Note: the PDK is modified. The flow below ran on ASAP7 with modified .lib files, in which the cells' delays, pin capacitances and power were randomly rescaled. The results are therefore not those of the original ASAP7. The other PDK files (.lef, .gds, wire RC) are unchanged.

--- config.mk ---
export PLATFORM = asap7
export DESIGN_NAME = fifo_dc_wr_arb
export DESIGN_NICKNAME = d
export VERILOG_FILES = /design/src/rtl/fifo_dc_wr_arb.sv
export SDC_FILE = /design/constraint.sdc
export NUM_CORES = 1
export LEC_CHECK = 0
export ABC_AREA = 1
export CAP_MARGIN = 20
export CORE_ASPECT_RATIO = 1.5
export CORE_MARGIN = 1.2
export CORE_UTILIZATION = 30
export CORNER = TC
export DETAILED_ROUTE_END_ITERATION = 16
export DONT_BUFFER_PORTS = 1
export GPL_TIMING_DRIVEN = 0
export HOLD_SLACK_MARGIN = 5.0
export PLACE_DENSITY_LB_ADDON = 0.1
export SYNTH_ARGS = -nofsm -noshare
export SYNTH_HDL_FRONTEND = slang
export SYNTH_SLANG_ARGS = --single-unit
export TC_NLDM_LIB_FILES = /design/modified/asap7sc7p5t_AO_RVT_TT_nldm_211120.lib /design/modified/asap7sc7p5t_INVBUF_RVT_TT_nldm_220122.lib /design/modified/asap7sc7p5t_OA_RVT_TT_nldm_211120.lib /design/modified/asap7sc7p5t_SIMPLE_RVT_TT_nldm_211120.lib /design/modified/asap7sc7p5t_SEQ_RVT_TT_nldm_220123.lib
--- constraint.sdc ---
# times in ps, capacitances in fF
create_clock -name wclk -period 580 [get_ports wclk]
set_clock_uncertainty 20 [all_clocks]
set_input_delay 116 -clock wclk [delete_from_list [all_inputs] [get_ports wclk]]
set_output_delay 116 -clock wclk [all_outputs]
set_load 0.5 [all_outputs]
--- src/rtl/fifo_dc_wr_arb.sv ---
// Write-side controller of the dual-clock FIFO: round-robin arbitration of two requesters onto the RAM write port.
// A word is written at the edge ending its accept cycle; ready is withheld (nothing is stored) when not granted or full.
module fifo_dc_wr_arb #(
  parameter int addr_width   = 8,
  parameter int data_width   = 8,
  parameter int afull_thresh = 4
) (
  input  logic                  wclk,
  input  logic                  wrst,
  input  logic                  req0_valid,
  input  logic [data_width-1:0] req0_data,
  output logic                  req0_ready,
  input  logic                  req1_valid,
  input  logic [data_width-1:0] req1_data,
  output logic                  req1_ready,
  input  logic [addr_width:0]   rptr_gray,
  output logic                  we,
  output logic [addr_width-1:0] waddr,
  output logic [data_width-1:0] di,
  output logic [addr_width:0]   wptr_gray,
  output logic                  full,
  output logic                  afull,
  output logic [addr_width:0]   wcount
);

  localparam logic [addr_width:0] depth = {1'b1, {addr_width{1'b0}}};
  localparam logic [addr_width:0] athr  = (addr_width+1)'(afull_thresh);
  localparam logic [addr_width:0] one   = {{addr_width{1'b0}}, 1'b1};

  logic [addr_width:0] wbin;
  logic [addr_width:0] wbin_nxt;
  logic [addr_width:0] rsync1;
  logic [addr_width:0] rsync2;
  logic [addr_width:0] rbin_s;
  logic [addr_width:0] free;
  logic                last_grant;
  logic                grant0;
  logic                grant1;
  logic                accept;

  function automatic logic [addr_width:0] gray2bin(input logic [addr_width:0] g);
    logic [addr_width:0] b;
    b[addr_width] = g[addr_width];
    for (int i = addr_width - 1; i >= 0; i--) begin
      b[i] = b[i+1] ^ g[i];
    end
    return b;
  endfunction

  // Occupancy against the two-flop-delayed read pointer, so it can only overstate.
  assign rbin_s = gray2bin(rsync2);
  assign wcount = wbin - rbin_s;
  assign free   = depth - wcount;
  assign full   = ~wrst & (wcount == depth);
  assign afull  = ~wrst & (free <= athr);

  // last_grant=1 means req0 has priority on the next contended cycle.
  assign grant0 = req0_valid & (~req1_valid | last_grant);
  assign grant1 = req1_valid & (~req0_valid | ~last_grant);

  assign req0_ready = grant0 & ~full & ~wrst;
  assign req1_ready = grant1 & ~full & ~wrst;
  assign accept     = (req0_valid & req0_ready) | (req1_valid & req1_ready);

  assign we       = accept;
  assign waddr    = wbin[addr_width-1:0];
  assign di       = grant1 ? req1_data : req0_data;
  assign wbin_nxt = wbin + one;

  always_ff @(posedge wclk or posedge wrst) begin
    if (wrst) begin
      wbin       <= '0;
      wptr_gray  <= '0;
      rsync1     <= '0;
      rsync2     <= '0;
      last_grant <= 1'b1;
    end else begin
      rsync1 <= rptr_gray;
      rsync2 <= rsync1;
      if (accept) begin
        wbin       <= wbin_nxt;
        wptr_gray  <= wbin_nxt ^ (wbin_nxt >> 1);
        last_grant <= grant1;
      end
    end
  end

endmodule

--- asap7_excerpts/config.mk ---
# From asap7/config.mk (excerpt)
# A value set with ?= is a default, which the design's own settings replace.
export DONT_USE_CELLS          = *x1p*_ASAP7* *xp*_ASAP7*
export DONT_USE_CELLS          += SDF* ICG*
export PLACE_DENSITY ?= 0.60
export MIN_ROUTING_LAYER       ?= M2
export MIN_CLK_ROUTING_LAYER   ?= M4
export MAX_ROUTING_LAYER       ?= M7
--- asap7_excerpts/tech.lef ---
# From asap7/lef/asap7_tech_1x_201209.lef (excerpt)
LAYER M1
  TYPE ROUTING ;
  DIRECTION VERTICAL ;
  PITCH 0.036 ;
  WIDTH 0.018 ;
END M1
LAYER M2
  TYPE ROUTING ;
  DIRECTION HORIZONTAL ;
  WIDTH 0.018 ;
  PITCH 0.045 0.036 ;
END M2
LAYER M3
  TYPE ROUTING ;
  DIRECTION VERTICAL ;
  PITCH 0.036 ;
  WIDTH 0.018 ;
END M3
LAYER M4
  TYPE ROUTING ;
  DIRECTION HORIZONTAL ;
  PITCH 0.048 ;
  WIDTH 0.024 ;
END M4
LAYER M5
  TYPE ROUTING ;
  DIRECTION VERTICAL ;
  PITCH 0.048 ;
  WIDTH 0.024 ;
END M5
LAYER M6
  TYPE ROUTING ;
  DIRECTION HORIZONTAL ;
  PITCH 0.064 ;
  WIDTH 0.032 ;
END M6
LAYER M7
  TYPE ROUTING ;
  DIRECTION VERTICAL ;
  PITCH 0.064 ;
  WIDTH 0.032 ;
  TYPE ROUTING ;
  DIRECTION VERTICAL ;
END M7
# From asap7/lef/asap7sc7p5t_28_R_1x_220121a.lef (excerpt)
SITE asap7sc7p5t
  CLASS CORE ;
  SIZE 0.054 BY 0.270 ;
END asap7sc7p5t
--- asap7_excerpts/setRC.tcl ---
# From asap7/setRC.tcl (excerpt)
# Resistance in kohm and capacitance in fF, per um of wire. Final timing uses extracted values instead.
set_layer_rc -layer M2 -resistance 4.62311E-02 -capacitance 1.84542E-01
set_layer_rc -layer M3 -resistance 3.63251E-02 -capacitance 1.53955E-01
set_layer_rc -layer M4 -resistance 2.03083E-02 -capacitance 1.89434E-01
set_layer_rc -layer M5 -resistance 1.93005E-02 -capacitance 1.71593E-01
set_layer_rc -layer M6 -resistance 1.18619E-02 -capacitance 1.76146E-01
set_layer_rc -layer M7 -resistance 1.25311E-02 -capacitance 1.47030E-01
set_wire_rc -signal -resistance 3.23151E-02 -capacitance 1.73323E-01
set_wire_rc -clock -resistance 5.13971E-02 -capacitance 1.44549E-01
--- asap7_excerpts/modified/cells.lib ---
/* modified .lib: these are not the original PDK's values */
/* An excerpt, not the whole library; the values are the modified ones that the flow read. Cells:
   for some kinds of gate, the type with the most total area after synthesis of run 1. It also
   covers part of the worst setup path after synthesis of run 1. Some of that path's arcs have their
   delay table, with only the index points near the path's slews and loads. Of an arc's conditions,
   only those that set its delay on the path are kept. The other tables are samples, cut to their
   first index points. All files have the units and conditions of the first. Everything else is left
   out. */
/* /design/modified/asap7sc7p5t_AO_RVT_TT_nldm_211120.lib (modified) */
library (asap7sc7p5t_AO_RVT_TT_nldm_211120) {
  delay_model : table_lookup;
  capacitive_load_unit (1,ff);
  leakage_power_unit : "1pW";
  time_unit : "1ps";
  voltage_unit : "1V";
  input_threshold_pct_fall : 50;
  input_threshold_pct_rise : 50;
  nom_voltage : 0.7;
  output_threshold_pct_fall : 50;
  output_threshold_pct_rise : 50;
  slew_lower_threshold_pct_fall : 10;
  slew_lower_threshold_pct_rise : 10;
  slew_upper_threshold_pct_fall : 90;
  slew_upper_threshold_pct_rise : 90;
  lu_table_template (delay_template_7x7_x1) {
    variable_1 : input_net_transition;
    variable_2 : total_output_net_capacitance;
  }
  cell (AOI21x1_ASAP7_75t_R) {
    area : 0.11664;
    leakage_power () {
      value : 146.003;
    }
    pin (Y) {
      direction : output;
      function : "(!A1 * !B) + (!A2 * !B)";
      timing () {
        related_pin : "A1";
        timing_sense : negative_unate;
        timing_type : combinational;
        cell_fall (delay_template_7x7_x1) {
          index_1 ("10, 20, 40");
          index_2 ("2.88, 5.76");
          values ( \
            "12.5274, 19.026", \
            "15.1843, 21.6189", \
            "19.7946, 27.0411" \
          );
        }
      }
    }
    pin (A1) {
      direction : input;
      capacitance : 1.16815;
    }
    pin (A2) {
      direction : input;
      capacitance : 1.01145;
    }
    pin (B) {
      direction : input;
      capacitance : 1.19109;
    }
  }
}
/* /design/modified/asap7sc7p5t_INVBUF_RVT_TT_nldm_220122.lib (modified) */
library (asap7sc7p5t_INVBUF_RVT_TT_nldm_211120) {
  lu_table_template (delay_template_7x7_x1) {
    variable_1 : input_net_transition;
    variable_2 : total_output_net_capacitance;
  }
  cell (BUFx6f_ASAP7_75t_R) {
    area : 0.1458;
    leakage_power () {
      value : 306.954;
    }
    pin (Y) {
      direction : output;
      function : "A";
      timing () {
        related_pin : "A";
        timing_sense : positive_unate;
        timing_type : combinational;
        cell_fall (delay_template_7x7_x1) {
          index_1 ("5, 10, 20");
          index_2 ("2.88, 5.76");
          values ( \
            "13.9531, 15.9318", \
            "15.5635, 17.5439", \
            "18.7092, 20.6614" \
          );
        }
      }
    }
    pin (A) {
      direction : input;
      capacitance : 1.02244;
    }
  }
  cell (INVx1_ASAP7_75t_R) {
    area : 0.04374;
    leakage_power () {
      value : 32.23;
    }
    pin (Y) {
      direction : output;
      function : "!A";
    }
    pin (A) {
      direction : input;
      capacitance : 0.607529;
    }
  }
  cell (INVx2_ASAP7_75t_R) {
    area : 0.05832;
    pin (Y) {
      direction : output;
      function : "!A";
      timing () {
        related_pin : "A";
        timing_sense : negative_unate;
        timing_type : combinational;
        cell_fall (delay_template_7x7_x1) {
          index_1 ("10, 20, 40, 80");
          index_2 ("1.44, 2.88");
          values ( \
            "6.06708, 8.16668", \
            "7.96392, 10.7712", \
            "10.4578, 14.338", \
            "13.6447, 19.0121" \
          );
        }
      }
    }
    pin (A) {
      direction : input;
      capacitance : 1.16895;
    }
  }
}
/* /design/modified/asap7sc7p5t_OA_RVT_TT_nldm_211120.lib (modified) */
library (asap7sc7p5t_OA_RVT_TT_nldm_211120) {
  lu_table_template (delay_template_7x7_x1) {
    variable_1 : input_net_transition;
    variable_2 : total_output_net_capacitance;
  }
  power_lut_template (power_template_7x7_x1) {
    variable_1 : input_transition_time;
    variable_2 : total_output_net_capacitance;
  }
  cell (OAI21x1_ASAP7_75t_R) {
    area : 0.11664;
    leakage_power () {
      value : 126.077;
    }
    pin (Y) {
      direction : output;
      function : "(!A1 * !A2) + (!B)";
      timing () {
        related_pin : "B";
        timing_sense : negative_unate;
        timing_type : combinational;
        when : "(!A1 * A2)";
        cell_fall (delay_template_7x7_x1) {
          index_1 ("5, 10, 20");
          index_2 ("1.44, 2.88, 5.76");
          values ( \
            "6.54879, 9.18023, 14.3738", \
            "7.48597, 10.1441, 15.3871", \
            "9.45397, 12.205, 17.3663" \
          );
        }
      }
      internal_power () {
        related_pin : "B";
        when : "(!A1 * A2)";
        rise_power (power_template_7x7_x1) {
          index_1 ("5, 10");
          index_2 ("0.72, 1.44");
          values ( \
            "0.244812, 0.247441", \
            "0.237681, 0.242443" \
          );
        }
      }
    }
    pin (A1) {
      direction : input;
      capacitance : 0.912168;
    }
    pin (A2) {
      direction : input;
      capacitance : 0.781048;
    }
    pin (B) {
      direction : input;
      capacitance : 1.02557;
    }
  }
}
/* /design/modified/asap7sc7p5t_SIMPLE_RVT_TT_nldm_211120.lib (modified) */
library (asap7sc7p5t_SIMPLE_RVT_TT_nldm_211120) {
  lu_table_template (delay_template_7x7_x1) {
    variable_1 : input_net_transition;
    variable_2 : total_output_net_capacitance;
  }
  power_lut_template (power_template_7x7_x1) {
    variable_1 : input_transition_time;
    variable_2 : total_output_net_capacitance;
  }
  cell (AND2x2_ASAP7_75t_R) {
    area : 0.08748;
    leakage_power () {
      value : 140.799;
    }
    pin (Y) {
      direction : output;
      function : "(A * B)";
      timing () {
        related_pin : "A";
        timing_sense : positive_unate;
        timing_type : combinational;
        cell_rise (delay_template_7x7_x1) {
          index_1 ("5, 10");
          index_2 ("1.44, 2.88, 5.76");
          values ( \
            "19.033, 22.5426, 28.6403", \
            "20.2194, 23.7184, 29.8396" \
          );
        }
      }
    }
    pin (A) {
      direction : input;
      capacitance : 0.372161;
    }
    pin (B) {
      direction : input;
      capacitance : 0.405268;
    }
  }
  cell (FAx1_ASAP7_75t_R) {
    area : 0.20412;
    leakage_power () {
      value : 235.53;
    }
    pin (CON) {
      direction : output;
      function : "(!A * !B) + (!A * !CI) + (!B * !CI)";
      timing () {
        related_pin : "CI";
        timing_sense : negative_unate;
        timing_type : combinational;
        when : "(A * !B)";
        cell_fall (delay_template_7x7_x1) {
          index_1 ("20, 40, 80");
          index_2 ("0.72, 1.44, 2.88");
          values ( \
            "16.9968, 20.8792, 28.5211", \
            "21.9974, 26.711, 34.3474", \
            "28.7339, 34.8736, 45.0482" \
          );
        }
      }
    }
    pin (SN) {
      direction : output;
      function : "(A * B * !CI) + (A * !B * CI) + (!A * B * CI) + (!A * !B * !CI)";
    }
    pin (A) {
      direction : input;
      capacitance : 2.00966;
    }
    pin (B) {
      direction : input;
      capacitance : 2.19638;
    }
    pin (CI) {
      direction : input;
      capacitance : 1.64391;
    }
  }
  cell (NAND2x1_ASAP7_75t_R) {
    area : 0.08748;
    leakage_power () {
      value : 86.6737;
    }
    pin (Y) {
      direction : output;
      function : "(!A) + (!B)";
      timing () {
        related_pin : "B";
        timing_sense : negative_unate;
        timing_type : combinational;
        cell_fall (delay_template_7x7_x1) {
          index_1 ("5, 10, 20, 40");
          index_2 ("0.72, 1.44");
          values ( \
            "5.15262, 6.84122", \
            "6.43355, 8.11686", \
            "8.07048, 10.356", \
            "10.1939, 13.3504" \
          );
        }
      }
      internal_power () {
        related_pin : "B";
        rise_power (power_template_7x7_x1) {
          index_1 ("5, 10, 20");
          index_2 ("0.72, 1.44, 2.88");
          values ( \
            "0.11052, 0.114917, 0.118477", \
            "0.106172, 0.109617, 0.113601", \
            "0.101871, 0.104492, 0.108462" \
          );
        }
      }
    }
    pin (A) {
      direction : input;
      capacitance : 0.861459;
    }
    pin (B) {
      direction : input;
      capacitance : 0.861588;
    }
  }
  cell (NOR2x1_ASAP7_75t_R) {
    area : 0.08748;
    leakage_power () {
      value : 79.6009;
    }
    pin (Y) {
      direction : output;
      function : "(!A * !B)";
    }
    pin (A) {
      direction : input;
      capacitance : 1.04141;
    }
    pin (B) {
      direction : input;
      capacitance : 1.05787;
    }
  }
  cell (NOR3x1_ASAP7_75t_R) {
    area : 0.16038;
    pin (Y) {
      direction : output;
      function : "(!A * !B * !C)";
      timing () {
        related_pin : "C";
        timing_sense : negative_unate;
        timing_type : combinational;
        cell_rise (delay_template_7x7_x1) {
          index_1 ("5, 10, 20");
          index_2 ("0.72, 1.44");
          values ( \
            "8.18183, 10.1457", \
            "9.17164, 11.1511", \
            "10.7416, 12.7896" \
          );
        }
      }
    }
    pin (A) {
      direction : input;
      capacitance : 1.36847;
    }
    pin (B) {
      direction : input;
      capacitance : 1.32934;
    }
    pin (C) {
      direction : input;
      capacitance : 1.28461;
    }
  }
  cell (OR3x1_ASAP7_75t_R) {
    area : 0.08748;
    leakage_power () {
      value : 93.8472;
    }
    pin (Y) {
      direction : output;
      function : "(A) + (B) + (C)";
      timing () {
        related_pin : "A";
        timing_sense : positive_unate;
        timing_type : combinational;
        cell_rise (delay_template_7x7_x1) {
          index_1 ("5, 10");
          index_2 ("0.72, 1.44, 2.88");
          values ( \
            "8.91415, 10.9645, 14.8611", \
            "10.0369, 12.0834, 15.9861" \
          );
        }
      }
    }
    pin (A) {
      direction : input;
      capacitance : 0.443632;
    }
    pin (B) {
      direction : input;
      capacitance : 0.414797;
    }
    pin (C) {
      direction : input;
      capacitance : 0.415011;
    }
  }
  cell (TIEHIx1_ASAP7_75t_R) {
    area : 0.04374;
    leakage_power () {
      value : 0.5261;
    }
    pin (H) {
      direction : output;
      function : "1";
    }
  }
  cell (XOR2x2_ASAP7_75t_R) {
    area : 0.16038;
    leakage_power () {
      value : 165.114;
    }
    pin (Y) {
      direction : output;
      function : "(A * !B) + (!A * B)";
      timing () {
        related_pin : "B";
        timing_sense : negative_unate;
        timing_type : combinational;
        when : "A";
        cell_rise (delay_template_7x7_x1) {
          index_1 ("20, 40, 80, 160");
          index_2 ("1.44, 2.88, 5.76");
          values ( \
            "26.795, 29.4859, 34.1075", \
            "30.9671, 33.7048, 38.3234", \
            "36.9211, 39.6106, 44.2257", \
            "45.4018, 48.11, 52.733" \
          );
        }
      }
    }
    pin (A) {
      direction : input;
      capacitance : 0.745878;
    }
    pin (B) {
      direction : input;
      capacitance : 0.787345;
    }
  }
}
/* /design/modified/asap7sc7p5t_SEQ_RVT_TT_nldm_220123.lib (modified) */
library (asap7sc7p5t_SEQ_RVT_TT_nldm_220123) {
  lu_table_template (delay_template_7x7) {
    variable_1 : input_net_transition;
    variable_2 : total_output_net_capacitance;
  }
  power_lut_template (passive_power_template_7x1) {
    variable_1 : input_transition_time;
  }
  cell (DFFASRHQNx1_ASAP7_75t_R) {
    area : 0.37908;
    leakage_power () {
      value : 230.844;
    }
    pin (QN) {
      direction : output;
      function : "IQN";
      timing () {
        related_pin : "CLK";
        timing_sense : non_unate;
        timing_type : rising_edge;
        cell_fall (delay_template_7x7) {
          index_1 ("5, 10");
          index_2 ("0.72, 1.44");
          values ( \
            "32.4361, 36.0425", \
            "33.4972, 37.1119" \
          );
        }
      }
    }
    pin (CLK) {
      direction : input;
      capacitance : 0.439754;
      internal_power () {
        when : "(!D * !RESETN * !SETN * !QN)";
        rise_power (passive_power_template_7x1) {
          index_1 ("5, 10, 20");
          values ( \
            "0.237642, 0.235056, 0.230713" \
          );
        }
      }
    }
    pin (D) {
      direction : input;
      capacitance : 0.533595;
    }
    pin (RESETN) {
      direction : input;
      capacitance : 0.7028;
    }
    pin (SETN) {
      direction : input;
      capacitance : 1.02548;
    }
    ff (IQN,IQNN) {
      clear : "!SETN";
      clocked_on : "CLK";
      next_state : "!D";
      preset : "!RESETN";
    }
  }
}
# results with the modified .lib
# [Word level (Yosys, flattened, before mapping)]
# Cells that the tools add are included.
# W data, S select, Z words.
[classes] mux=1 shift=0 order_cmp=1 n_div=0 bitwise=27 mul=0 n_reduce_logical=0 addsub=3 n_eq_ne=1
[ops] operator="$and A1 B1 Y1" n=10
[ops] operator="$add A9 B1 Y9 const B" n=1
[ops] operator="$eq A9 B9 Y1 const B" n=1
[ops] operator="$le A9 B3 Y1 const B" n=1
[ops] operator="$sub A9 B9 Y9" n=1
[ops] operator="$sub A9 B9 Y9 const A" n=1
[ops] operator="$xor A9 B8 Y9" n=1
[ops] operator="$mux W8" n=1
[ops] operator="$xor A1 B1 Y1" n=8
[ops] operator="$not A1 Y1" n=5
[ops] operator="$or A1 B1 Y1" n=3
[totals] input_bits=29 memories=0 output_inout_bits=39 word_cells=38 latch_bits=0 rom_bits=0 mem_bits_rw=0 regBits=37

# [Logic depth before layout (Yosys ltp)]
# Gate-level depths: netlist of run 1.
[logic_depth] word_depth=16 ltp_mapped=23 ltp_nobuf=21

# [Worst setup path before layout of run 1]
# OpenSTA, ideal clock, no wires.
[synth_timing] kind="reg-to-output" from="reg rsync2[8]" to="out we" arrival_ps=374.9 slack_ps=69.1 stages_incl_launch_ff=22 path_buffers=2 required_ps=444.0 path_cell_list="DFFASRHQNx1 -> BUFx6f -> XOR2x2 -> NOR2x2 -> OAI21x1 -> AOI21x1 -> OAI21x1 -> INVx2 -> OAI21x1 -> AOI21x1 -> OA21x2 -> OAI21x1 -> FAx1 -> XOR2x2 -> NAND2x1 -> NOR3x1 -> NAND2x1 -> NOR2x1 -> OAI21x1 -> OAI22x1 -> BUFx6f -> INVx1"
[synth_via] elab_chain_cells=16 elab_cells_between_ends=19 cone_classes="1 x add/sub; 1 x eq/ne; 17 x bitwise"
[synth_rtl] element="from (decl)" line="33" rtl="logic [addr_width:0] rsync2;"
[synth_rtl] element="from (signal assigned)" line="79" rtl="rsync2 <= rsync1;"
[synth_rtl] element="$xor A1 B1 Y1 (8 in series)" line="45" rtl="b[i] = b[i+1] ^ g[i];"
[synth_rtl] element="$sub A9 B9 Y9 (*)" line="52" rtl="assign wcount = wbin - rbin_s;"
[synth_rtl] element="$eq A9 B9 Y1 (*)" line="54" rtl="assign full = ~wrst & (wcount == depth);"
[synth_rtl] element="$and A1 B1 Y1 (*)" line="54"
[synth_rtl] element="$not A1 Y1 (*)" line="61, 62"
[synth_rtl] element="$and A1 B1 Y1 (on tied branches) (2 in series)" line="61, 62"
[synth_rtl] element="$and A1 B1 Y1" line="63" rtl="assign accept = (req0_valid & req0_ready) | (req1_valid & req1_ready);"
[synth_rtl] element="$or A1 B1 Y1 (*)" line="63"
[synth_rtl] element="to (decl)" line="17" rtl="output logic we,"
# Every way passes the cells marked *; elsewhere a longest branch is shown, timed or not.

# [Worst setup path in the final report of run 1]
# Same ends and word-level chain as after synthesis.

# [Cells and area after synthesis of run 1, for the excerpt's cell types]
[synth_cells_by_type] cell="DFFASRHQNx1" n=36 total_area_um2=13.647
[synth_cells_by_type] cell="OAI21x1" n=48 total_area_um2=5.599
[synth_cells_by_type] cell="NAND2x1" n=39 total_area_um2=3.412
[synth_cells_by_type] cell="INVx1" n=71 total_area_um2=3.106
[synth_cells_by_type] cell="NOR2x1" n=34 total_area_um2=2.974
[synth_cells_by_type] cell="XOR2x2" n=18 total_area_um2=2.887
[synth_cells_by_type] cell="AOI21x1" n=15 total_area_um2=1.750
[synth_cells_by_type] cell="BUFx6f" n=5 total_area_um2=0.729
[synth_cells_by_type] cell="INVx2" n=11 total_area_um2=0.642
[synth_cells_by_type] cell="NOR3x1" n=4 total_area_um2=0.642
[synth_cells_by_type] cell="AND2x2" n=4 total_area_um2=0.350
[synth_cells_by_type] cell="FAx1" n=1 total_area_um2=0.204
[synth_cells_by_type] cell="OR3x1" n=2 total_area_um2=0.175
[synth_cells_by_type] cell="TIEHIx1" n=1 total_area_um2=0.044
[synth_cells_by_type] cell="types not in the excerpt (13)" n=48 total_area_um2=5.351
[synth_cells_by_type] cell="total" n=337 total_area_um2=41.509

# [Worst setup path after synthesis of run 1, arc by arc]
# OpenSTA, ideal clock, no wires.
[synth_path_start] kind="reg-to-output" launch_clk_at_ps=0.0
[synth_path_arcs] cell="DFFASRHQNx1" pins="CLK -> QN" edges="rise -> fall" in_slew_ps=0.0 load_fF=1.02 arc_delay_ps=32.9
[synth_path_arcs] cell="BUFx6f" pins="A -> Y" edges="fall -> fall" in_slew_ps=14.9 load_fF=4.97 arc_delay_ps=18.5
[synth_path_arcs] cell="XOR2x2" pins="A -> Y" edges="fall -> rise" in_slew_ps=9.2 load_fF=7.54 arc_delay_ps=33.7
[synth_path_arcs] cell="NOR2x2" pins="B -> Y" edges="rise -> fall" in_slew_ps=27.3 load_fF=1.80 arc_delay_ps=9.5
[synth_path_arcs] cell="OAI21x1" pins="A1 -> Y" edges="fall -> rise" in_slew_ps=9.4 load_fF=3.18 arc_delay_ps=13.5
[synth_path_arcs] cell="AOI21x1" pins="A1 -> Y" edges="rise -> fall" in_slew_ps=22.2 load_fF=3.61 arc_delay_ps=17.3
[synth_path_arcs] cell="OAI21x1" pins="A1 -> Y" edges="fall -> rise" in_slew_ps=23.2 load_fF=3.18 arc_delay_ps=16.4
[synth_path_arcs] cell="INVx2" pins="A -> Y" edges="rise -> fall" in_slew_ps=23.1 load_fF=2.28 arc_delay_ps=10.1
[synth_path_arcs] cell="OAI21x1" pins="A1 -> Y" edges="fall -> rise" in_slew_ps=10.8 load_fF=3.89 arc_delay_ps=15.5
[synth_path_arcs] cell="AOI21x1" pins="A2 -> Y" edges="rise -> fall" in_slew_ps=25.8 load_fF=3.62 arc_delay_ps=16.6
[synth_path_arcs] cell="OA21x2" pins="A2 -> Y" edges="fall -> fall" in_slew_ps=24.3 load_fF=0.90 arc_delay_ps=17.8
[synth_path_arcs] cell="OAI21x1" pins="A1 -> Y" edges="fall -> rise" in_slew_ps=6.1 load_fF=3.67 arc_delay_ps=14.0
[synth_path_arcs] cell="FAx1" pins="CI -> CON" edges="rise -> fall" in_slew_ps=24.6 load_fF=2.58 arc_delay_ps=28.3
[synth_path_arcs] cell="XOR2x2" pins="B -> Y" edges="fall -> rise" in_slew_ps=41.4 load_fF=1.47 arc_delay_ps=31.2
[synth_path_arcs] cell="NAND2x1" pins="B -> Y" edges="rise -> fall" in_slew_ps=9.7 load_fF=1.28 arc_delay_ps=7.7
[synth_path_arcs] cell="NOR3x1" pins="C -> Y" edges="fall -> rise" in_slew_ps=9.7 load_fF=0.86 arc_delay_ps=9.5
[synth_path_arcs] cell="NAND2x1" pins="B -> Y" edges="rise -> fall" in_slew_ps=10.8 load_fF=1.06 arc_delay_ps=7.4
[synth_path_arcs] cell="NOR2x1" pins="B -> Y" edges="fall -> rise" in_slew_ps=8.6 load_fF=1.02 arc_delay_ps=7.2
[synth_path_arcs] cell="OAI21x1" pins="B -> Y" edges="rise -> fall" in_slew_ps=9.4 load_fF=4.24 arc_delay_ps=12.5
[synth_path_arcs] cell="OAI22x1" pins="A1 -> Y" edges="fall -> rise" in_slew_ps=19.8 load_fF=6.16 arc_delay_ps=22.6
[synth_path_arcs] cell="BUFx6f" pins="A -> Y" edges="rise -> rise" in_slew_ps=40.5 load_fF=8.66 arc_delay_ps=25.9
[synth_path_arcs] cell="INVx1" pins="A -> Y" edges="rise -> fall" in_slew_ps=15.7 load_fF=0.50 arc_delay_ps=6.8
[synth_path_end] arrival_ps=374.9 required_ps=444.0 slack_ps=69.1

# results with the modified .lib
==> impl_metrics.py, run 1 <==
metrics = {
    "floorplan": {
        "initial_core_util_pct": 30.9,
        "io_pins": 68,
        "die_h_um": 16.8,
        "fp-row-count": 52,
        "fp.coreArea_um2": 134,
        "die_w_um": 12.0,
        "die_area_um2": 202,
    },
    "synth": {
        "synthesis.instances": 337,
        "async_reset_ff_share_pct": 100,
        "synth.top_cell.area_share_pct": 32.9,
        "ys_types": 27,
        "yosysMostFrequentCell": "INVx1",
        "yosys_register_bits": 36,
        "yosys-top-cells-area": "DFFASRHQNx1 33%, OAI21x1 13%, NAND2x1 8.2%, INVx1 7.5%, NOR2x1 7.2%",
        "synth_flop_cell": "DFFASRHQNx1",
        "synthTopCellsByCount": "71 x INVx1, 48 x OAI21x1, 39 x NAND2x1",
        "ys_warn_count": 1,
        "synth.largest_area_cell": "DFFASRHQNx1",
        "synth-seq-area-share_pct": 32.9,
        "synth_area_per_cell_um2": 0.123,
        "synth_area_um2": 41.5,
    },
    "place": {
        "globalplace.congestion": 0.509,
        "pre_cts_slack_ps": 28.5,
        "placedCellCount": 476,
        "dpl.hpwl_um": 650,
        "placed_area_um2": 46.1,
        "port_buffers": 0,
    },
    "critical_path": {
        "r2r_cells": 22,
        "crit_end": "we",
        "r2r-end": "wbin[1]",
        "path_class": "reg2out",
        "critPathLaunch": "rsync2[8]",
        "critPathBufInv": 4,
        "required_ps": 444,
        "critPathMostFrequentCell": "OAI21x1",
        "cp_num_cells": 21,
        "r2r_slack_ps": 139,
        "start_kind": "register",
        "max_stage_delay_ps": 37,
        "crit_slowest_cell": "FAx1",
        "cp_top_family": "compound AO/OA/AOI/OAI gates",
        "cp_cell_sequence": "BUFx6f -> XOR2x2 -> NOR2x2 -> OAI21x1 -> AOI21x1 -> BUFx3 -> NOR3x1 -> OAI21x1 -> AOI21x1 -> OA21x2 -> OAI21x1 -> FAx1 -> XOR2x2 -> NAND2x1 -> NOR3x1 -> NAND2x1 -> NOR2x1 -> OAI21x1 -> OAI22x1 -> BUFx6f -> INVx1",
        "crit_arrival_ps": 420,
        "cp-end-kind": "output port",
        "timing.rr.start": "rsync2[8]",
        "crit_fanout": 6,
    },
    "worst_hold_path": {
        "hold_class": "reg2reg",
        "hold_depth": 1,
    },
    "cts": {
        "cts_made_buffers": 5,
        "cts.clk_slew.worst_paths_ps": 18,
        "cts_num_sinks": 36,
        "clk_latency_ps": 47,
        "cts_buffer_depth": 2,
        "cts_tree": "done",
        "htree_levels": 2,
        "root_buffer": "BUFx4",
    },
    "final_layout": {
        "post_layout_nonfiller_instances": 495,
        "area_growth_pct": 16.1,
        "fin_area_um2": 48.2,
        "nets": 420,
        "diodes": 0,
        "fillers": 695,
        "register_area_um2": 13.6,
        "multiInputGateArea_um2": 22.9,
        "layout-drive-gt1-share_pct": 19.9,
        "final_core_util_pct": 35.9,
    },
    "detailed_routing": {
        "wl_m3_um": 397,
        "remaining_drc_errors": 0,
        "routed-wl-m4_um": 66,
        "postRouteAntennaNets": 0,
        "wl_per_cell_um": 1.55,
        "firstDrtPassIters": 2,
        "drt-total-wl_um": 768,
        "vias_per_cell": 5.28,
        "first_iter_violations": 19,
        "m2_length_um": 260,
        "vias": 2613,
    },
    "sta": {
        "timing.final.ws_setup_ps": 23.8,
        "tns_ps": 0,
        "worst_pin_slew_ps": 63.1,
        "slew_violations": 0,
        "hold_ws_ps": 7.25,
        "period_share_pct": 95.9,
        "hold_viol_final": 0,
        "setup_viol": 0,
        "relSlewSlack_pct": 80.3,
        "post-route-min-period_ps": 556,
        "clock.fmax_mhz": 1800,
    },
    "global_route": {
        "grt_pass1_vias": 2584,
        "grt_usage_pct": 4.72,
        "grt_start_max_net_pins": 39,
        "grt_first_pass_wirelength_mm": 1.24,
        "grt_remaining_overflow": 0,
    },
    "power_and_ir_drop": {
        "finalPower_uw": 267,
        "cellPowerDensity_nw_per_um2": 5550,
        "p_leak_nw": 27.2,
        "vdd_drop_max_v": 0.00153,
    },
    "outcome": {
        "status": "completed",
    },
    "flow_run": {
        "max-cap-violations": 0,
    },
}
==> worst min-delay path by stage <==
stage / startpoint / endpoint
final: rsync1[8] / rsync2[8]
after global routing: rsync1[8] / rsync2[8]
after CTS: rsync1[5] / rsync2[5]
after detailed placement: rsync1[0] / rsync2[0]
after global placement: rsync1[7] / rsync2[7]
after floorplan: rsync1[0] / rsync2[0]
==> worst register-to-register path, delay by kind of cell (launching register included) <==
kind	cells	stage delay (ps)
xor+xnor	2	59
simple gates	6	58
buf+inv	4	91
flops	1	37
compound gates	9	127
fa+ha+maj	1	37
==> logic make-up after synthesis <==
group / count (synthesis) / share of synthesized area, %
AO/OA/AOI/OAI: 86 / 22.9
XOR/XNOR: 23 / 8.92
AND/OR/NAND/NOR: 97 / 22.8
other: 1 / 0.105
adder cells (fa/ha/maj): 1 / 0.492
flip-flops: 36 / 32.9
buffers and inverters: 93 / 11.9
==> power by group <==
| group | internal [mW] | leakage [nW] | total [mW] | switching (mW) |
|---|---|---|---|---|
| Clock | 0.0115 | 0.652 | 0.0336 | 0.0221 |
| Combinational | 0.0560 | 21.7 | 0.159 | 0.103 |
| Sequential | 0.0664 | 4.85 | 0.0742 | 0.00781 |
| Total | 0.134 | 27.2 | 0.267 | 0.133 |
==> area by class of cell <==
type	instances	share of cell area, %
inverters	82	7.81
repair buffers	11	2.72
tie cells	36	3.27
clock buffers	8	1.60
well taps	104	6.30
flip-flops and latches	36	28.3
plain buffers	11	2.51
multi-input cells	207	47.5
==> metal layers <==
layer / share of wire, % / track usage, % / vias up
M1: - / - / 1086
M2: 34 / 8.71 / 1404
M3: 52 / 10.3 / 97
M4: 8.6 / 1.82 / 26
M5: 5.7 / 2.16 / 0
M6: 0 / 0 / 0
M7: 0 / 0 / -
==> flip-flops by register name, indices dropped and copies added, names as in the netlist <==
name / cells
last_grant: 1
rsync1: 9
rsync2: 9
wbin: 8
wptr_gray: 9
==> cell usage in the layout, fill, tap and decap left out, types with 6 or more instances in the layout <==
master       netlist  final
AOI21x1           15     15
INVx2             11     12
NAND3x1            6      6
NAND2x1           39     39
BUFx2              5      7
AO21x1            17     17
NOR2x1            34     34
BUFx3              0      9
XOR2x2            18     18
INVx1             71     70
TIEHIx1            1     36
DFFASRHQNx1       36     36
OAI21x1           48     48
==> repair_timing <==
| item | CTS | global route |
|---|---|---|
| endpoints found under the setup margin | 1 | 2 |
| hold buffers | 0 | 0 |
| pin swaps | 4 | 7 |
| setup buffers | 3 | 6 |
| resized for setup | 1 | 0 |
No activity file was read; power rests on OpenSTA's default activity.
==> run 2, diff against run 1 <==
--- a/config.mk
+++ b/config.mk
@@ -11,6 +11,7 @@
 export CORE_MARGIN = 1.2
 export CORE_UTILIZATION = 30
 export CORNER = TC
+export CTS_BUF_LIST = BUFx16f_ASAP7_75t_R
 export DETAILED_ROUTE_END_ITERATION = 16
 export DONT_BUFFER_PORTS = 1
 export GPL_TIMING_DRIVEN = 0
# results with the modified .lib
==> impl_metrics.py, run 2 (synthesized netlist as in run 1, its figures left out) <==
metrics = {
    "cts": {
        "htree_levels": 2,
        "cts_num_sinks": 36,
        "clk_latency_ps": 35,
        "postCtsHoldBufs": 0,
        "cts_tree": "done",
        "cts.clk_slew.worst_paths_ps": 9,
        "cts_made_buffers": 5,
        "cts_buffer_depth": 2,
        "root_buffer": "BUFx16f",
    },
    "final_layout": {
        "fillers": 695,
        "multiInputGateArea_um2": 22.9,
        "nets": 418,
        "final_common_cell": "INVx1",
        "diodes": 0,
        "reg_top3": "rsync1 x9, rsync2 x9, wptr_gray x9",
        "area_growth_pct": 17.9,
        "layout-drive-gt1-share_pct": 18.8,
        "register_area_um2": 13.6,
        "final_cell_mix": "73 x INVx1, 48 x OAI21x1, 39 x NAND2x1",
    },
    "worst_hold_path": {
        "hold_depth": 1,
        "hold_class": "reg2reg",
        "min_from": "rsync1[2]",
        "holdPathEnd": "rsync2[2]",
    },
    "critical_path": {
        "path_class": "reg2out",
        "start_kind": "register",
        "r2r_cells": 23,
        "r2r-end": "wptr_gray[0]",
        "timing.rr.start": "rsync2[8]",
        "crit_arrival_ps": 411,
        "critPathLaunch": "rsync2[8]",
        "crit_fanout": 6,
        "r2r_slack_ps": 132,
        "required_ps": 444,
        "cp-end-kind": "output port",
    },
    "sta": {
        "timing.final.ws_setup_ps": 32.6,
        "slew_violations": 0,
        "setup_viol": 0,
        "post-route-min-period_ps": 547,
        "clock.fmax_mhz": 1830,
        "period_share_pct": 94.4,
        "rsz0062_at_grt": "no",
        "tns_ps": 0,
        "relSlewSlack_pct": 79.8,
        "worst_pin_slew_ps": 64.8,
        "hold_viol_final": 0,
    },
    "floorplan": {
        "die_h_um": 16.8,
        "fp.coreArea_um2": 134,
        "fp-row-count": 52,
        "die_w_um": 12.0,
        "die_area_um2": 202,
        "io_pins": 68,
        "initial_core_util_pct": 30.9,
    },
    "detailed_routing": {
        "top_layer_used": "M5",
        "remaining_drc_errors": 0,
        "wl_per_cell_um": 1.56,
        "postRouteAntennaNets": 0,
        "drt-total-wl_um": 771,
        "first_iter_violations": 25,
        "routed-wl-m4_um": 69,
        "firstDrtPassIters": 2,
        "vias": 2620,
        "m2_length_um": 260,
        "vias_per_cell": 5.31,
        "wl_m3_um": 398,
    },
    "place": {
        "pre_cts_slack_ps": 28.5,
        "globalplace.congestion": 0.509,
        "port_buffers": 0,
        "dpl.hpwl_um": 650,
    },
    "global_route": {
        "grt_pass1_vias": 2600,
        "grt_start_max_net_pins": 39,
        "grt_remaining_overflow": 0,
        "grt_first_pass_wirelength_mm": 1.24,
        "grt_usage_pct": 4.75,
    },
    "outcome": {
        "status": "completed",
    },
    "flow_run": {
        "max-cap-violations": 0,
    },
    "power_and_ir_drop": {
        "cellPowerDensity_nw_per_um2": 5990,
        "p_leak_nw": 28.3,
        "vdd_drop_max_v": 0.00198,
    },
}
run 2: changes by cell type in the layout (fill, tap and decap cells not counted), sizes merged:
| cell | delta |
|---|---|
| BUF | -5 |
| INV | +3 |
run 2: power breakdown:
part / total, mW / switching (mW) / internal (mW) / leakage [nW]
Sequential: 0.0748 / 0.00781 / 0.0670 / 4.85
Combinational: 0.159 / 0.103 / 0.0558 / 21.5
Clock: 0.0593 / 0.0278 / 0.0315 / 1.97
run 2: area by class of cell:
cell class | count | share of cell area [%]
tie cells | 36 | 3.22
plain buffers | 11 | 2.47
repair buffers | 9 | 2.32
inverters | 82 | 7.68
multi-input cells | 207 | 46.7
well taps | 104 | 6.19
flip-flops and latches | 36 | 27.9
clock buffers | 5 | 3.28
clock inverters | 3 | 0.268
run 2: worst max-delay path by stage:
stage	end	slack [ps]	depth (start not counted)
floorplan	we	69	21
global placement	we	29	21
detailed placement	we	28	21
CTS	we	13	21
global route	we	8	21
finish	we	33	21
run 2: stage by stage:
stage / instances / util [%] / cell area (µm²) / hold WS (ps) / total power, mW
final: 493 / 36.5 / 49.0 / 8.03 / 0.293
after global routing: 493 / 36.5 / 49.0 / 9.45 / 0.311
after CTS: 485 / 35.7 / 47.9 / 8.91 / 0.298
after detailed placement: 476 / 34.3 / 46.1 / 9.57 / 0.237
after global placement: 476 / 34.3 / 46.1 / 9.26 / 0.236
after floorplan: 372 / - / 43.0 / 9.19 / 0.217
run 2: timing repair:
item | 4_1_cts | 5_1_grt
endpoints found under the setup margin | 1 | 1
setup buffers | 1 | 6
hold endpoints to repair | 0 | 0
resized for setup | 0 | 1
pin swaps | 1 | 4
run 2: routing by layer:
layer	up-vias	global-route usage, %
M1	1082	-
M2	1406	8.74
M3	104	10.2
M4	28	1.94
M5	0	2.18
M6	0	0
M7	-	0
run 2: critical path, cell delays in order (launching register included):
cell	delay, ps
DFFASRHQNx1	35
BUFx6f	19
XOR2x2	32
NOR2x2	9
OAI21x1	14
AOI21x1	17
OAI21x1	17
INVx2	11
OAI21x1	17
AOI21x1	17
OA21x2	17
OAI21x1	16
FAx1	33
XOR2x2	32
NAND2x1	8
NOR3x1	10
NAND2x1	8
NOR2x1	7
OAI21x1	13
OAI22x1	15
BUFx6f	18
INVx1	6
==> run 3, diff against run 2 <==
--- a/config.mk
+++ b/config.mk
@@ -8,7 +8,6 @@
 export ABC_AREA = 1
 export CAP_MARGIN = 20
 export CORE_ASPECT_RATIO = 1.5
-export CORE_MARGIN = 1.2
 export CORE_UTILIZATION = 30
 export CORNER = TC
 export CTS_BUF_LIST = BUFx16f_ASAP7_75t_R
# results with the modified .lib
==> impl_metrics.py, run 3 (synthesized netlist as in run 1, its figures left out) <==
metrics = {
    "critical_path": {
        "start_kind": "register",
        "timing.rr.start": "rsync2[8]",
        "crit_arrival_ps": 418,
        "path_class": "reg2out",
        "r2r_cells": 23,
        "r2r-end": "wbin[1]",
        "required_ps": 444,
        "r2r_slack_ps": 125,
        "cp-end-kind": "output port",
        "crit_fanout": 6,
    },
    "worst_hold_path": {
        "min_from": "rsync1[6]",
        "hold_class": "reg2reg",
        "hold_depth": 1,
        "holdPathEnd": "rsync2[6]",
    },
    "sta": {
        "hold_viol_final": 0,
        "rsz0062_at_grt": "no",
        "slew_violations": 0,
        "worst_pin_slew_ps": 89.0,
        "post-route-min-period_ps": 554,
        "timing.final.ws_setup_ps": 26.2,
        "setup_viol": 0,
        "period_share_pct": 95.5,
        "tns_ps": 0,
        "clock.fmax_mhz": 1810,
        "relSlewSlack_pct": 72.2,
    },
    "outcome": {
        "status": "completed",
    },
    "floorplan": {
        "fp.coreArea_um2": 137,
        "die_w_um": 11.6,
        "initial_core_util_pct": 30.3,
        "die_h_um": 16.4,
        "fp-row-count": 53,
        "die_area_um2": 190,
        "io_pins": 68,
    },
    "power_and_ir_drop": {
        "p_leak_nw": 28.2,
        "finalPower_uw": 292,
        "vdd_drop_max_v": 0.00152,
        "cellPowerDensity_nw_per_um2": 5970,
    },
    "flow_run": {
        "max-cap-violations": 0,
    },
    "cts": {
        "cts_tree": "done",
        "cts_buffer_depth": 2,
        "postCtsHoldBufs": 0,
        "root_buffer": "BUFx16f",
        "clk_latency_ps": 35,
        "cts_num_sinks": 36,
        "htree_levels": 2,
        "cts.clk_slew.worst_paths_ps": 10,
        "cts_made_buffers": 5,
    },
    "place": {
        "globalplace.congestion": 0.512,
        "placedCellCount": 478,
        "port_buffers": 0,
        "pre_cts_slack_ps": 27.4,
        "dpl.hpwl_um": 632,
    },
    "detailed_routing": {
        "drt-total-wl_um": 750,
        "firstDrtPassIters": 2,
        "vias": 2570,
        "wl_per_cell_um": 1.51,
        "remaining_drc_errors": 0,
        "postRouteAntennaNets": 0,
        "first_iter_violations": 16,
        "vias_per_cell": 5.18,
    },
    "final_layout": {
        "diodes": 0,
        "fillers": 733,
        "final_core_util_pct": 35.8,
        "register_area_um2": 13.6,
        "area_growth_pct": 17.8,
        "multiInputGateArea_um2": 22.9,
        "final_cell_mix": "72 x INVx1, 48 x OAI21x1, 39 x NAND2x1",
        "reg_top3": "rsync1 x9, rsync2 x9, wptr_gray x9",
        "final_common_cell": "INVx1",
        "nets": 420,
        "layout-drive-gt1-share_pct": 19.2,
        "post_layout_nonfiller_instances": 496,
    },
    "global_route": {
        "grt_remaining_overflow": 0,
        "grt_start_max_net_pins": 39,
        "grt_usage_pct": 5.01,
        "grt_first_pass_wirelength_mm": 1.20,
        "grt_pass1_vias": 2574,
    },
}
run 3: changes by cell type in the layout (fill, tap and decap cells not counted), sizes merged:
cell,previous run,this run
INV,85,84
BUF,25,27
run 3: final cells by class:
class,count,area share (%)
Inverter,82,7.69
Timing Repair Buffer,11,2.21
Clock buffer,5,3.28
Clock inverter,2,0.179
Tie cell,36,3.22
Sequential cell,36,27.9
Tap cell,106,6.32
Buffer,11,2.47
Multi-Input combinational cell,207,46.7
run 3: power breakdown:
| part | switching (mW) | leakage (nW) | internal [mW] |
|---|---|---|---|
| combinational | 0.103 | 21.4 | 0.0559 |
| clock | 0.0274 | 1.95 | 0.0313 |
| sequential | 0.00771 | 4.85 | 0.0670 |
| total | 0.138 | 28.2 | 0.154 |
run 3: routing by layer:
| layer | up-vias | wire length, µm | track usage [%] |
|---|---|---|---|
| M7 | - | 0 | 0 |
| M6 | 0 | 0 | 0 |
| M5 | 0 | 32 | 1.92 |
| M4 | 25 | 77 | 2.12 |
| M3 | 115 | 388 | 11.0 |
| M2 | 1345 | 251 | 9.29 |
| M1 | 1085 | - | - |
run 3: through the flow:
step	instance area [µm²]	hold WS [ps]
after floorplan	43.0	9.19
after global placement	46.1	9.25
after detailed placement	46.1	9.64
after CTS	47.9	9.30
after global routing	48.9	9.59
final	48.9	8.83
run 3: worst max-delay path: stages (launching register included):
cell and delay [ps]:
DFFASRHQNx1 35, BUFx6f 19, XOR2x2 33, NOR2x2 10, OAI21x1 15, AOI21x1 17
OAI21x1 17, INVx2 11, OAI21x1 18, AOI21x1 18, OA21x2 18, OAI21x1 16
FAx1 33, XOR2x2 32, NAND2x1 8, NOR3x1 10, NAND2x1 8, NOR2x1 8
OAI21x1 14, OAI22x1 15, BUFx6f 19, INVx1 6
run 3: worst max-delay path by stage:
stage	startpoint	to	slack [ps]	cells past startpoint
6_report	rsync2[8]	we	26	21
5_1_grt	rsync2[8]	we	3	21
4_1_cts	rsync2[6]	we	10	21
3_5_place_dp	rsync2[6]	we	27	21
3_3_place_gp	rsync2[6]	we	28	21
2_1_floorplan	rsync2[8]	we	69	21
run 3: repair_timing:
action / in CTS / in global routing
resized for setup: 0 / 1
endpoints found under the setup margin: 1 / 1
pin swaps: 1 / 4
setup buffers: 1 / 8
